$ cat config.mk
export PLATFORM = asap7
export DESIGN_NAME = sonar_ctrl
export DESIGN_NICKNAME = d
export VERILOG_FILES = /design/src/rtl/sonar_pkg.sv /design/src/rtl/us_tick_gen.sv /design/src/rtl/sonar_ctrl.sv
export SDC_FILE = /design/constraint.sdc
export NUM_CORES = 1
export LEC_CHECK = 0
export ABC_AREA = 1
export BUFFER_PORTS_ARGS = -buffer_cell BUFx2_ASAP7_75t_R
export CELL_PAD_IN_SITES_DETAIL_PLACEMENT = 2
export CELL_PAD_IN_SITES_GLOBAL_PLACEMENT = 2
export CORE_MARGIN = 1.5
export CORE_UTILIZATION = 42
export CORNER = BC
export CTS_CLUSTER_SIZE = 12
export DETAILED_ROUTE_END_ITERATION = 6
export HOLD_SLACK_MARGIN = 15.0
export PLACE_DENSITY = 0.84
export SLEW_MARGIN = 20
export SYNTH_ARGS = -nofsm -noshare
export SYNTH_HDL_FRONTEND = slang
export SYNTH_SLANG_ARGS = --single-unit
$ cat constraint.sdc
# times in ps, capacitances in fF
create_clock -name clk -period 720 [get_ports clk]
set_clock_uncertainty 10 [all_clocks]
set_input_delay 216 -clock clk [delete_from_list [all_inputs] [get_ports clk]]
set_output_delay 216 -clock clk [all_outputs]
set_load 0.5 [all_outputs]
$ cat src/rtl/sonar_pkg.sv
// rtl/sonar_pkg.sv - shared state encoding and default timing for the sonar controller
package sonar_pkg;

  typedef enum logic [2:0] {
    S_IDLE      = 3'd0,
    S_TRIG      = 3'd1,
    S_WAIT_RISE = 3'd2,
    S_MEASURE   = 3'd3,
    S_HOLDOFF   = 3'd4
  } sonar_state_t;

  localparam int DEF_CLK_PER_US = 50;
  localparam int DEF_TRIG_US    = 10;
  localparam int DEF_TIMEOUT_US = 30000;
  localparam int DEF_HOLDOFF_US = 60000;

  function automatic int max3(input int a, input int b, input int c);
    int m;
    m = (a > b) ? a : b;
    return (m > c) ? m : c;
  endfunction

endpackage

$ cat src/rtl/us_tick_gen.sv
// rtl/us_tick_gen.sv - one-cycle microsecond tick from a clearable clk prescaler
module us_tick_gen #(
  parameter int CLK_PER_US = 50
) (
  input  logic clk,
  input  logic reset,
  input  logic clr,
  output logic tick
);

  localparam int W = (CLK_PER_US > 2) ? $clog2(CLK_PER_US) : 1;
  localparam logic [W-1:0] LAST = W'(CLK_PER_US - 1);

  logic [W-1:0] cnt;

  assign tick = (cnt == LAST);

  always_ff @(posedge clk or negedge reset) begin
    if (!reset) begin
      cnt <= '0;
    end else if (clr || tick) begin
      cnt <= '0;
    end else begin
      cnt <= cnt + W'(1);
    end
  end

endmodule

$ cat src/rtl/sonar_ctrl.sv
// rtl/sonar_ctrl.sv - ultrasonic ranger controller: trigger pulse, echo width capture, holdoff
module sonar_ctrl
  import sonar_pkg::*;
#(
  parameter int CLK_PER_US = DEF_CLK_PER_US,
  parameter int TRIG_US    = DEF_TRIG_US,
  parameter int TIMEOUT_US = DEF_TIMEOUT_US,
  parameter int HOLDOFF_US = DEF_HOLDOFF_US
) (
  input  logic        clk,
  input  logic        reset,
  input  logic        start,
  input  logic        echo_in,
  output logic        trig_out,
  output logic        busy,
  output logic        done,
  output logic        timeout,
  output logic [31:0] echo_us
);

  localparam int MAX_US = max3(TRIG_US, TIMEOUT_US, HOLDOFF_US);
  localparam int CW     = $clog2(MAX_US + 1);

  localparam logic [CW-1:0] TRIG_LAST    = CW'(TRIG_US - 1);
  localparam logic [CW-1:0] TIMEOUT_LAST = CW'(TIMEOUT_US - 1);
  localparam logic [CW-1:0] TIMEOUT_FULL = CW'(TIMEOUT_US);
  localparam logic [CW-1:0] HOLDOFF_LAST = CW'(HOLDOFF_US - 1);

  sonar_state_t  state, state_next;
  logic [CW-1:0] us_cnt;
  logic          echo_s1, echo_s2, echo_prev;
  logic          echo_rise, echo_fall;
  logic          tick, state_chg;
  logic          load_result, result_to;
  logic [31:0]   result_val;

  assign echo_rise = echo_s2 & ~echo_prev;
  assign echo_fall = ~echo_s2 & echo_prev;
  assign state_chg = (state_next != state);

  us_tick_gen #(.CLK_PER_US(CLK_PER_US)) u_tick (
    .clk   (clk),
    .reset (reset),
    .clr   (state_chg),
    .tick  (tick)
  );

  always_comb begin
    state_next  = state;
    load_result = 1'b0;
    result_to   = 1'b0;
    result_val  = '0;
    case (state)
      S_IDLE: begin
        if (start) state_next = S_TRIG;
      end
      S_TRIG: begin
        if (tick && us_cnt == TRIG_LAST) state_next = S_WAIT_RISE;
      end
      S_WAIT_RISE: begin
        if (echo_rise) begin
          state_next = S_MEASURE;
        end else if (tick && us_cnt == TIMEOUT_LAST) begin
          state_next  = S_HOLDOFF;
          load_result = 1'b1;
          result_to   = 1'b1;
        end
      end
      S_MEASURE: begin
        // A falling edge wins over the width limit on the same cycle.
        if (echo_fall) begin
          state_next  = S_HOLDOFF;
          load_result = 1'b1;
          result_val  = 32'(us_cnt);
        end else if (us_cnt == TIMEOUT_FULL) begin
          state_next  = S_HOLDOFF;
          load_result = 1'b1;
          result_to   = 1'b1;
          result_val  = 32'(TIMEOUT_US);
        end
      end
      S_HOLDOFF: begin
        if (tick && us_cnt == HOLDOFF_LAST) state_next = S_IDLE;
      end
      default: state_next = S_IDLE;
    endcase
  end

  always_ff @(posedge clk or negedge reset) begin
    if (!reset) begin
      state     <= S_IDLE;
      us_cnt    <= '0;
      echo_s1   <= 1'b0;
      echo_s2   <= 1'b0;
      echo_prev <= 1'b0;
      trig_out  <= 1'b0;
      busy      <= 1'b0;
      done      <= 1'b0;
      timeout   <= 1'b0;
      echo_us   <= '0;
    end else begin
      state     <= state_next;
      echo_s1   <= echo_in;
      echo_s2   <= echo_s1;
      echo_prev <= echo_s2;
      if (state_chg) begin
        us_cnt <= '0;
      end else if (tick && state != S_IDLE) begin
        us_cnt <= us_cnt + CW'(1);
      end
      trig_out <= (state_next == S_TRIG);
      busy     <= (state_next != S_IDLE);
      done     <= load_result;
      if (load_result) begin
        timeout <= result_to;
        echo_us <= result_val;
      end
    end
  end

endmodule

==> flow_results.org, run 1 <==
** CTS
- Buffer cell driving the clock tree root :: BUFx2_ASAP7_75t_R
- CTS H-Tree Depth :: 2
- Number of hold buffers added after CTS :: 0
- No sink is reached through more buffers than the 2 on the longest clock path.
- Clock transition at the register clock pins on the worst setup and hold paths after CTS :: ~32 ps
- Sink count of the clock tree :: 48
- Number of buffers created by CTS :: 5
- Clock tree from TritonCTS :: done
- Gates resized during post-CTS repair numbered 0.
- Once the clock tree was built, the setup fixing pass inserted 0 buffers.
- Later-pin clock latency in the skew report :: 43 ps

** Logic synthesis
- Each instance of the synthesized netlist takes up on average roughly 0.14 sq um.
- In the synthesized netlist, the number of instances is 322.
- Cell area after synthesis :: approximately 44 sq um
- Synthesis-stage register bit count :: between 40 and 50
- Of the synthesized area, sequential elements account for 0.416.
- Counting flops with an async set or reset pin after synthesis yields a share of 1.00.
- Most used flip-flop cell after synthesis :: DFFASRHQNx1_ASAP7_75t_R
- Of the post-synthesis cell area, the dominant cell type holds 0.416.
- Synthesis instantiated 29 different standard cells from the library.
- For this run, the number of Yosys warnings is 1.
- Post-synthesis cell type with the largest combined area :: DFFASRHQNx1_ASAP7_75t_R
- After synthesis, the cell types taking the most area are DFFASRHQNx1_ASAP7_75t_R (42%), NOR2x1_ASAP7_75t_R (7.0%), NOR3x1_ASAP7_75t_R (6.2%), INVx1_ASAP7_75t_R (6.1%), NAND2x1_ASAP7_75t_R (5.8%).

** Final layout
- The top cell types in the final layout, fill and taps aside, are INVx1_ASAP7_75t_R (61), DFFASRHQNx1_ASAP7_75t_R (48), TIEHIx1_ASAP7_75t_R (48), NOR2x1_ASAP7_75t_R (35), NAND2x1_ASAP7_75t_R (29).
- Post-synthesis to final-layout area growth :: 12.3%
- The number of antenna diodes in the final layout is 0.
- Post-layout nets :: a little under 400
- Leaving out fill and tap cells, the most frequent cell in the layout is INVx1_ASAP7_75t_R.
- In the final layout, the share of cells above drive strength 1 is 0.199.

** Route
- Wire per inst :: around 1.9 um
- After the first detailed-routing iteration, the DRC count stood at 53.
- Wires add up to approximately 880 um.
- Antenna Nets Post-Route :: 0
- In the routed layout, each cell is associated on average with a via count of roughly 5.8.
- Number of iterations in the first detailed-routing pass :: 3
- DRC violations left :: 0
- The routed layout has ~2.7k vias.

** STA
- The count of final hold-check violations was 0.
- Of the available clock period, the critical path in the final layout requires 0.520.
- Unrepaired setup endpoints after global routing :: no
- Worst Tran Pin Value :: roughly 160 ps
- Number of endpoints failing setup at the final stage :: 0
- Final count of pins violating max slew :: 0
- After routing, the total negative slack on setup checks comes to 0 ps.
- Time the final worst path needs with I/O delays and setup :: 375 ps
- Setup ws final :: 345 ps
- For this run, the top clock speed supported by timing is roughly 2.7 GHz.
- Worst relative slew slack :: 0.502

** GRT
- Entering global routing, the biggest net connects a little under 50 pins.
- For this run the aggregate overflow at the end of global routing stands at 0.
- Vias in the first global route :: roughly 2.8k
- First-pass GRT wire length :: 1420 um
- In the global route stage, overall resource usage came out at 0.0624.

** Floorplanning
- Overall die height :: 13.2 um
- Initial core utilization :: 0.431
- After floorplanning, the core was divided into 37 placement rows.
- The region available for standard cell placement spans around 100 sq um.
- The die is roughly 13 um wide.
- Floorplan die area :: ~170 sq um
- Ports placed on the boundary :: 40

** Place
- Prior to clock tree synthesis, the placed netlist has a worst setup slack of 308 ps.
- Detailed-placement wirelength estimate :: 704 um
- At the end of routability-driven placement, the weighted congestion stood at ~0.54.
- During placement, the flow inserted port buffers numbering 23.

** Hold path
- Hold Path Cell Cnt :: 1
- In this run the worst hold path is classified as reg -> reg.
- Launch instance of the worst min-delay path :: echo_s1$_DFF_PN0_
- Endpoint with the worst hold slack :: echo_s2$_DFF_PN0_

** Flow run
- Max-cap violations in this run came to 0.

** Worst setup path
- Max stage delay on crit path :: around 38 ps
- Worst setup path category :: in -> reg
- Largest delay contributor family on the critical path :: simple AND/OR/NAND/NOR gates
- In this run the critical register-to-register path is launched from echo_s2$_DFF_PN0_.
- The endpoint identified for the worst register-to-register timing path is us_cnt[2]$_DFFE_PN0P_.
- STA classifies the critical path endpoint as a flop.
- STA puts the critical path data required time at roughly 740 ps.
- Highest net fanout along the worst path :: 22
- Worst-case register-to-register setup slack :: between 300 and 400 ps
- CP arrival :: around 390 ps
- Worst reg-to-reg path cell count :: 9
- Cells along the critical path :: BUFx2 -> AND4x1 -> NOR2x1 -> NAND2x1 -> NOR3x1 -> NOR2x1 -> OAI21x1 -> BUFx3 -> NOR3x1
- Kind of start point of the critical path :: primary input
- The number of buffers and inverters on the critical path is 2.
- On the critical path, the stage with the largest delay is an instance of BUFx3_ASAP7_75t_R.

** Power
- For this design the ratio of total power to cell area is roughly 2400 mW/mm^2.
- IR analysis of the VDD net gives a maximum drop of 0.00120 V.
- Leakage power :: between 20 and 25 nW

** Run status
- Result of the run :: finished clean
==> through the flow <==
stage | instances | hold slack (ps) | instance area, sq um | util | power [mW]
after CTS | 466 | 23.8 | 49.1 | 0.485 | 0.119
final | 466 | 23.0 | 49.1 | 0.485 | 0.119
after detailed placement | 458 | 26.2 | 48.4 | 0.478 | 0.0683
after global placement | 458 | 25.4 | 48.4 | 0.478 | 0.0682
after floorplan | 384 | 20.8 | 46.5 | - | 0.0676
after global routing | 466 | 25.7 | 49.1 | 0.485 | 0.123
==> area by class of cell <==
cell class                 count  area (sq um)
fill                         708          52.3
tap                           74          2.16
inverter                      62          2.73
sequential                    48          18.2
clock inverter                 2         0.175
tie                           64          2.80
clock buffer                   6         0.539
multi-input combinational    186          20.8
timing repair buffer          24          1.76
==> state kept, by name, summed over array words and instances (netlist names) <==
signal,cells
state,3
us_cnt,16
echo_us,16
u_tick.cnt,6
echo_s2,1
done,1
trig_out,1
echo_prev,1
echo_s1,1
busy,1
timeout,1
==> routing by layer <==
metal  wire length (um)  track usage  up-vias
M1                    -            -     1059
M2                  352        0.131     1546
M3                  460        0.136       89
M4                   40       0.0170       22
M5                   21       0.0166        0
M6                    0            0        0
M7                    0            0        -
==> worst max-delay path by stage <==
stage	startpoint	slack (ps)	cells after the start	to
CTS	start	353	9	us_cnt[2]$_DFFE_PN0P_
global route	start	344	9	us_cnt[2]$_DFFE_PN0P_
floorplan	start	347	8	u_tick.cnt[0]$_DFF_PN0_
detailed placement	start	308	9	us_cnt[2]$_DFFE_PN0P_
finish	start	345	9	us_cnt[2]$_DFFE_PN0P_
global placement	start	314	9	us_cnt[2]$_DFFE_PN0P_
==> synthesized netlist by cell type (10+ instances only) <==
cell type                number
NAND2x1_ASAP7_75t_R          29
NOR3x1_ASAP7_75t_R           17
AO21x1_ASAP7_75t_R           10
XOR2x2_ASAP7_75t_R           10
AND2x2_ASAP7_75t_R           11
INVx1_ASAP7_75t_R            61
NOR2x2_ASAP7_75t_R           13
NAND3x1_ASAP7_75t_R          11
NOR2x1_ASAP7_75t_R           35
DFFASRHQNx1_ASAP7_75t_R      48
BUFx2_ASAP7_75t_R            20
==> power breakdown <==
part / internal (mW) / total (mW) / switching, mW / leakage, nW
clock network: 0.0179 / 0.0521 / 0.0342 / 0.500
registers: 0.0598 / 0.0600 / 0.000149 / 5.05
logic: 0.000544 / 0.00650 / 0.00593 / 18.2
total: 0.0783 / 0.119 / 0.0402 / 23.8
==> cell families after synthesis <==
| logic type | share of synthesized area |
|---|---|
| compound gates | 0.101 |
| xor+xnor | 0.0403 |
| buf+inv | 0.107 |
| flops | 0.416 |
| other cells | 0.00200 |
| simple gates | 0.334 |
Note: power is estimated with default switching activity, not from simulation.
==> run 2: changes to the inputs <==
--- a/config.mk
+++ b/config.mk
@@ -10,12 +10,12 @@
 export CELL_PAD_IN_SITES_DETAIL_PLACEMENT = 2
 export CELL_PAD_IN_SITES_GLOBAL_PLACEMENT = 2
 export CORE_MARGIN = 1.5
-export CORE_UTILIZATION = 42
+export CORE_UTILIZATION = 39
 export CORNER = BC
 export CTS_CLUSTER_SIZE = 12
 export DETAILED_ROUTE_END_ITERATION = 6
 export HOLD_SLACK_MARGIN = 15.0
-export PLACE_DENSITY = 0.84
+export PLACE_DENSITY = 0.79
 export SLEW_MARGIN = 20
 export SYNTH_ARGS = -nofsm -noshare
 export SYNTH_HDL_FRONTEND = slang
==> constraint.sdc (replaced) <==
# times in ps, capacitances in fF
create_clock -name clk -period 390 [get_ports clk]
set_clock_uncertainty 10 [all_clocks]
set_input_delay 117 -clock clk [delete_from_list [all_inputs] [get_ports clk]]
set_output_delay 117 -clock clk [all_outputs]
set_load 0.5 [all_outputs]
==> run 2 against run 1 <==
Effect of this change: global-route usage is 0.47 points lower; utilization down 2.9 points; sequential power increased by 85%; hold slack is essentially flat; clock-buffer cell count increased by 1; combinational power is 82% higher; clock power increased by 91%; non-clock buffer count did not move; routed wire length down 5.3%; critical endpoint is now us_cnt[6]$_DFFE_PN0P_.
==> flow_results.org, run 2 (synthesis gave the netlist of run 1 again) <==
** Run status
- The run finished with clean final reports.

** Place
- Detailed-placement wirelength estimate :: around 670 um
- Area post-placement :: between 40 and 50 sq um
- At the end of routability-driven placement, the weighted congestion stood at around 0.53.
- Setup Slack @ Placement :: between 70 and 80 ps
- Number of buffers inserted by port buffering :: 23

** Route
- DRC violations left :: 0
- M4 wire length :: approximately 47 um
- Dividing the detail-routed wire length by the instance count gives approximately 1.8 um.
- Wire length the detailed router placed on M2 :: ~370 um
- DRT iter0 DRCs :: 18
- Number of iterations in the first detailed-routing pass :: 2
- Wires add up to 829 um.
- In the detailed route, the total length drawn on M3 is a little under 400 um.
- Dividing the detail-routed via count by the number of cells gives 5.72.
- The detail route stage leaves a number of antenna-violating nets equal to 0.
- Overall via count from detail_route :: approximately 2.7k

** Worst setup path
- Cells along the critical path :: INVx1 -> NOR2x1 -> INVx1 -> AOI21x1 -> NOR2x2 -> AOI21x1 -> OAI21x1 -> BUFx3 -> NOR3x1
- For this run, the slowest stage of the critical path takes roughly 44 ps.
- Kind of start point of the critical path :: flop
- For the worst setup path, the data required time is between 400 and 500 ps.
- STA classifies the critical path endpoint as a flop.
- Sum of buffers and inverters on the critical path :: 3
- At the worst endpoint, the arrival time is approximately 330 ps.
- Highest net fanout along the worst path :: 22
- The largest individual stage delay along the critical path comes from the cell BUFx3_ASAP7_75t_R.
- Worst setup path category :: reg -> reg
- Largest delay contributor family on the critical path :: buffers and inverters

** CTS
- For this design, the sink count on the clock tree is between 40 and 50.
- After clock tree synthesis, the repair step resized 0 gates.
- Number of setup buffers added after CTS :: 0
- Number of buffers created by CTS :: 5
- The clock reaches the later pin of the worst-skew pair after approximately 42 ps.
- After clock tree synthesis, the clock-pin slew on the worst setup and hold paths is 31 ps.
- For this design, the CTS-stage hold fixing added 0 buffers.
- Counting along the longest clock path gives a buffer depth of 2.
- TritonCTS built the clock tree.
- The H-tree generated during clock tree synthesis spans 2 levels.
- Clock tree synthesis selected as its root buffer the cell BUFx2_ASAP7_75t_R.

** Flow run
- Maxcap violations :: 0

** Final layout
- For this run, the post-layout net count is approximately 400.
- The repair_antennas step left the layout with diodes totalling 0.
- Most common cell after layout, fill and taps aside :: INVx1_ASAP7_75t_R
- Post-route cell area :: approximately 49 sq um
- In the final layout, the share of cells above drive strength 1 is 0.199.
- Post-synthesis to final-layout area growth :: 12.5%
- Leaving out fill and tap cells, the most frequent cells in the layout are INVx1_ASAP7_75t_R (61), DFFASRHQNx1_ASAP7_75t_R (48), TIEHIx1_ASAP7_75t_R (48), NOR2x1_ASAP7_75t_R (35).
- The largest registers in the layout are echo_us: 16 flops, us_cnt: 16 flops, u_tick.cnt: 6 flops.

** STA
- Setup violations remaining at the end of the flow were counted as 0.
- Final count of pins violating max slew :: 0
- Unrepaired setup endpoints after global routing :: no
- Of the available clock period, the critical path in the final layout requires 0.797.
- For the pin with the worst max-slew slack, the measured transition is between 150 and 200 ps.
- For the finished layout, the period the worst path requires is slightly above 300 ps.
- Number of hold violations in the final report :: 0
- In the final timing run, aggregate negative setup slack is 0 ps.
- Setup ws final :: around 79 ps
- Measured against its own limit, the worst slew margin works out to 0.503.
- Based on the critical path, the design can be clocked at up to 3.22 GHz.

** GRT
- For this run, global-route usage on M2 was measured as 0.134.
- M4 track demand over resource in global routing :: 0.0165
- For this run, the total global-route usage over all layers was measured as 0.0576.
- The first global-routing pass estimated around 1400 um of wire.
- In this run the most used layer during global routing was M2.
- Entering global routing, the biggest net connects 49 pins.
- The total overflow left after global routing is 0.
- In the global route stage, M3 resource usage came out at 0.117.
- The number of global-route vias before repair was between 2k and 3k.

** Floorplanning
- Horizontal die dimension :: ~14 um
- Core footprint :: around 110 sq um
- Std-Cell Rows :: 38
- Measured along the y axis, the die boundary spans 13.6 um.
- For this design the top-level I/O count stands at 40.
- Floorplan die area :: between 150 and 200 sq um
- Initial core utilization :: 0.405

** Power
- Pwr Total :: 0.222 mW
- Worst-case vdd ir drop :: 0.00207 V
- Pwr per Cell Area :: about 4500 mW/mm^2
- In this run the static leakage power is about 24 nW.

** Hold path
- In this run the worst hold path is classified as reg -> reg.
-- run 2: final timing paths --
kind	from	endpoint	slack (ps)	depth (start not counted)
max	echo_s2$_DFF_PN0_	us_cnt[6]$_DFFE_PN0P_	79	9
max reg2reg	echo_s2$_DFF_PN0_	us_cnt[6]$_DFFE_PN0P_	79	9
min in group asynchronous	reset	echo_s1$_DFF_PN0_	92	1
min reg2reg	echo_s1$_DFF_PN0_	echo_s2$_DFF_PN0_	23	1
max in group asynchronous	reset	us_cnt[8]$_DFFE_PN0P_	246	1
min	echo_s1$_DFF_PN0_	echo_s2$_DFF_PN0_	23	1
-- run 2: area by class of cell --
type | count | area (sq um)
fill | 713 | 58.8
multi-input combinational | 186 | 20.8
sequential | 48 | 18.2
tie | 64 | 2.80
inverter | 62 | 2.73
tap | 76 | 2.22
timing repair buffer | 24 | 1.76
clock buffer | 7 | 0.671
clock inverter | 1 | 0.0729
-- run 2: layer usage --
metal,part of all wire,vias to the layer above
M2,0.44,1511
M1,-,1059
M7,0,-
M5,0.024,0
M3,0.48,84
M6,0,0
M4,0.057,24
-- run 2: through the flow --
stage	utilization	cells	hold slack, ps
floorplan	-	384	20.8
global placement	0.449	460	21.6
detailed placement	0.449	460	22.7
CTS	0.456	468	23.1
global route	0.456	468	24.0
finish	0.456	468	23.1
-- run 2: power breakdown --
part,internal (mW),switching [mW],total [mW]
Clock,0.0397,0.0596,0.0993
Combinational,0.00100,0.0108,0.0118
Sequential,0.110,0.000268,0.111
Total,0.151,0.0707,0.222
-- run 2: worst reg2reg max path, stage by stage (launching register included) --
cell	delay, ps
DFFASRHQNx1_ASAP7_75t_R	43
INVx1_ASAP7_75t_R	11
NOR2x1_ASAP7_75t_R	31
INVx1_ASAP7_75t_R	40
AOI21x1_ASAP7_75t_R	32
NOR2x2_ASAP7_75t_R	32
AOI21x1_ASAP7_75t_R	21
OAI21x1_ASAP7_75t_R	10
BUFx3_ASAP7_75t_R	44
NOR3x1_ASAP7_75t_R	24
==> run 3: changes to the inputs <==
==> constraint.sdc (replaced) <==
# times in ps, capacitances in fF
create_clock -name clk -period 310 [get_ports clk]
set_clock_uncertainty 10 [all_clocks]
set_input_delay 93 -clock clk [delete_from_list [all_inputs] [get_ports clk]]
set_output_delay 93 -clock clk [all_outputs]
set_load 0.5 [all_outputs]
==> run 3 against run 2 <==
Effect of this change: critical path depth increased by 2; die area unchanged; worst setup slack got worse by 39 ps; total power rose by 10%; via count up 1.2%; first-iteration DRC count rose by 44%; clock power is 9.6% lower; largest cell class unchanged; final cell count rose by 0.43%; design area rose by 0.24%; register-to-register slack worse by 39 ps; utilization increased by 0.11 points; clock-buffer cell count fell by 2; highest routed layer unchanged.
==> flow_results.org, run 3 (synthesis gave the netlist of run 1 again) <==
** STA
- In the finished design, the share of the clock period the worst path needs comes to 0.870.
- The count of final hold-check violations was 0.
- Setup repair after global routing left no endpoint under its margin.
- For the final routed database, the setup TNS stands at 0 ps.
- Peak Freq :: 3.71 GHz
- Number of endpoints failing setup at the final stage :: 0
- In this run the tightest slew margin relative to its limit is 0.520.
- The max-slew violation count was 0.
- At the pin with the least slew margin, the transition time is 154 ps.
- Time the final worst path needs with I/O delays and setup :: 270 ps

** Final layout
- Most common cell after layout, fill and taps aside :: INVx1_ASAP7_75t_R
- In the final layout, the share of cells above drive strength 1 is 0.203.
- Largest registers ranked by flip-flop count :: echo_us: 16 flops, us_cnt: 16 flops, u_tick.cnt: 6 flops
- At the end of the flow, the number of nets in the layout was 400.
- Compared with the post-synthesis result, the final layout area differs by 12.8%.
- After filler insertion, the fill cell instance count of the layout stands at ~730.
- 0 antenna diodes ended up in the layout.
- Most frequent cells in the layout :: INVx1_ASAP7_75t_R (61), DFFASRHQNx1_ASAP7_75t_R (48), TIEHIx1_ASAP7_75t_R (48), NOR2x1_ASAP7_75t_R (35), NAND2x1_ASAP7_75t_R (29)

** Worst setup path
- STA classifies the critical path startpoint as a flop.
- For the worst setup path, the data required time is ~330 ps.
- Largest delay contributor family on the critical path :: simple AND/OR/NAND/NOR gates
- By startpoint and endpoint, the worst setup path is classified as reg -> reg.
- Cells along the critical path :: INVx1 -> NOR2x1 -> NAND2x1 -> NOR2x1 -> NAND2x1 -> AOI21x1 -> NOR2x2 -> AOI21x1 -> OAI21x1 -> BUFx6f -> NOR3x1
- Highest net fanout along the worst path :: 22
- Worst R2R Start :: us_cnt[15]$_DFFE_PN0P_
- Worst-case register-to-register setup slack :: between 40 and 50 ps
- CP arrival :: 287 ps
- The critical path contains buffers and inverters numbering 2 combined.
- Critical Path Slowest Stage Cell :: DFFASRHQNx1_ASAP7_75t_R
- In this design, the stage delay of the slowest critical-path cell is approximately 57 ps.
- CP endpoint kind :: flop
- The worst register-to-register path has a depth of 11.
- R2r endpoint :: us_cnt[2]$_DFFE_PN0P_

** CTS
- Number of hold buffers added after CTS :: 0
- Sink count of the clock tree :: between 40 and 50
- CTS H-Tree Depth :: 2
- Number of buffers created by CTS :: 5
- Gates resized during post-CTS repair numbered 0.
- Number of buffers on the longest clock path :: 2
- After clock tree synthesis, the clock-pin slew on the worst setup and hold paths is about 29 ps.
- Number of setup buffers added after CTS :: 0
- TritonCTS built the clock tree.
- Buffer cell driving the clock tree root :: BUFx2_ASAP7_75t_R
- Later-pin clock latency in the skew report :: 42 ps

** Route
- Once detail routing completed, the nets flagged for antenna violations numbered 0.
- DRT iter0 DRCs :: 26
- For this run, design rule violations remaining after detail routing come to 0.
- Wire per inst :: 1.79 um
- Via density per instance :: 5.77
- The first detailed-routing pass took 3 iterations.
- The routed layout has between 2k and 3k vias.
- Wirelength, routed :: approximately 840 um

** Place
- Routability-driven placement finished with a final weighted congestion of 0.527.
- Detailed-placement wirelength estimate :: 679 um
- Number of buffers inserted by port buffering :: 23

** Power
- Summed over all cells, the static leakage comes to ~24 nW.
- Pwr Total :: around 0.24 mW
- Worst-case vdd ir drop :: 0.00222 V
- Pwr per Cell Area :: 4950 mW/mm^2

** Run status
- Result of the run :: finished clean

** Hold path
- Hold Path Cell Cnt :: 1
- Launch instance of the worst min-delay path :: echo_s1$_DFF_PN0_
- Endpoint with the worst hold slack :: echo_s2$_DFF_PN0_
- Tightest Hold Check Type :: reg -> reg

** Floorplanning
- Core footprint :: 108 sq um
- Measured along the x axis, the die boundary spans around 14 um.
- Std-Cell Rows :: 38
- Measured along the y axis, the die boundary spans between 10 and 15 um.
- For this configuration, the core starts out at a cell density of 0.405.
- For this design the top-level I/O count stands at 40.
- The die covers 185 sq um.

** GRT
- Vias in the first global route :: approximately 2.7k
- First-pass GRT wire length :: approximately 1400 um
- All-layer global routing usage :: 0.0586
- Maximum number of pins on one net before global-route repair :: 49
- Sum of overflow across all layers after global routing :: 0

** Flow run
- Maxcap violations :: 0
-- run 3: stage by stage --
stage | instances | util | setup WS, ps | instance area, sq um | hold WS, ps
2_1_floorplan | 384 | - | 57.9 | 46.5 | 20.8
3_3_place_gp | 465 | 0.453 | 43.3 | 49.0 | 21.5
3_5_place_dp | 465 | 0.453 | 41.6 | 49.0 | 22.1
4_1_cts | 470 | 0.457 | 40.9 | 49.4 | 22.4
5_1_grt | 470 | 0.457 | 26.9 | 49.4 | 22.9
6_report | 470 | 0.457 | 40.4 | 49.4 | 22.3
-- run 3: worst reg2reg max path: stages (launching register included) --
cell and delay [ps]:
DFFASRHQNx1_ASAP7_75t_R 57, INVx1_ASAP7_75t_R 23, NOR2x1_ASAP7_75t_R 14, NAND2x1_ASAP7_75t_R 9, NOR2x1_ASAP7_75t_R 13, NAND2x1_ASAP7_75t_R 12, AOI21x1_ASAP7_75t_R 25, NOR2x2_ASAP7_75t_R 16
AOI21x1_ASAP7_75t_R 17, OAI21x1_ASAP7_75t_R 11, BUFx6f_ASAP7_75t_R 26, NOR3x1_ASAP7_75t_R 23
-- run 3: worst max-delay path by stage --
stage,from,endpoint,depth (start not counted)
after floorplan,u_tick.cnt[1]$_DFF_PN0_,us_cnt[10]$_DFFE_PN0P_,10
after global placement,start,us_cnt[2]$_DFFE_PN0P_,9
after detailed placement,start,u_tick.cnt[1]$_DFF_PN0_,9
after CTS,us_cnt[12]$_DFFE_PN0P_,us_cnt[2]$_DFFE_PN0P_,11
after global routing,us_cnt[15]$_DFFE_PN0P_,us_cnt[2]$_DFFE_PN0P_,11
final,us_cnt[15]$_DFFE_PN0P_,us_cnt[2]$_DFFE_PN0P_,11
-- run 3: power by group --
group | leakage (nW) | internal, mW | switching, mW | total (mW)
clock | 0.217 | 0.0221 | 0.0677 | 0.0898
combinational | 19.0 | 0.00157 | 0.0137 | 0.0153
sequential | 5.05 | 0.139 | 0.000342 | 0.139
-- run 3: area by class of cell --
cell class                      count  area [sq um]  share of cell area
Tie cell                           64          2.80              0.0567
Tap cell                           76          2.22              0.0449
Multi-Input combinational cell    186          20.8               0.421
Inverter                           62          2.73              0.0552
Sequential cell                    48          18.2               0.369
Timing Repair Buffer               29          2.26              0.0458
Clock buffer                        5         0.365             0.00739
-- run 3: layer usage --
metal	part of all wire	wire length (um)	GRT usage	vias up
M6	0	0	0	0
M4	0.056	47	0.0181	24
M3	0.49	414	0.118	78
M2	0.42	357	0.133	1543
M5	0.027	23	0.0159	0
M1	-	-	-	1066
M7	0	0	0	-
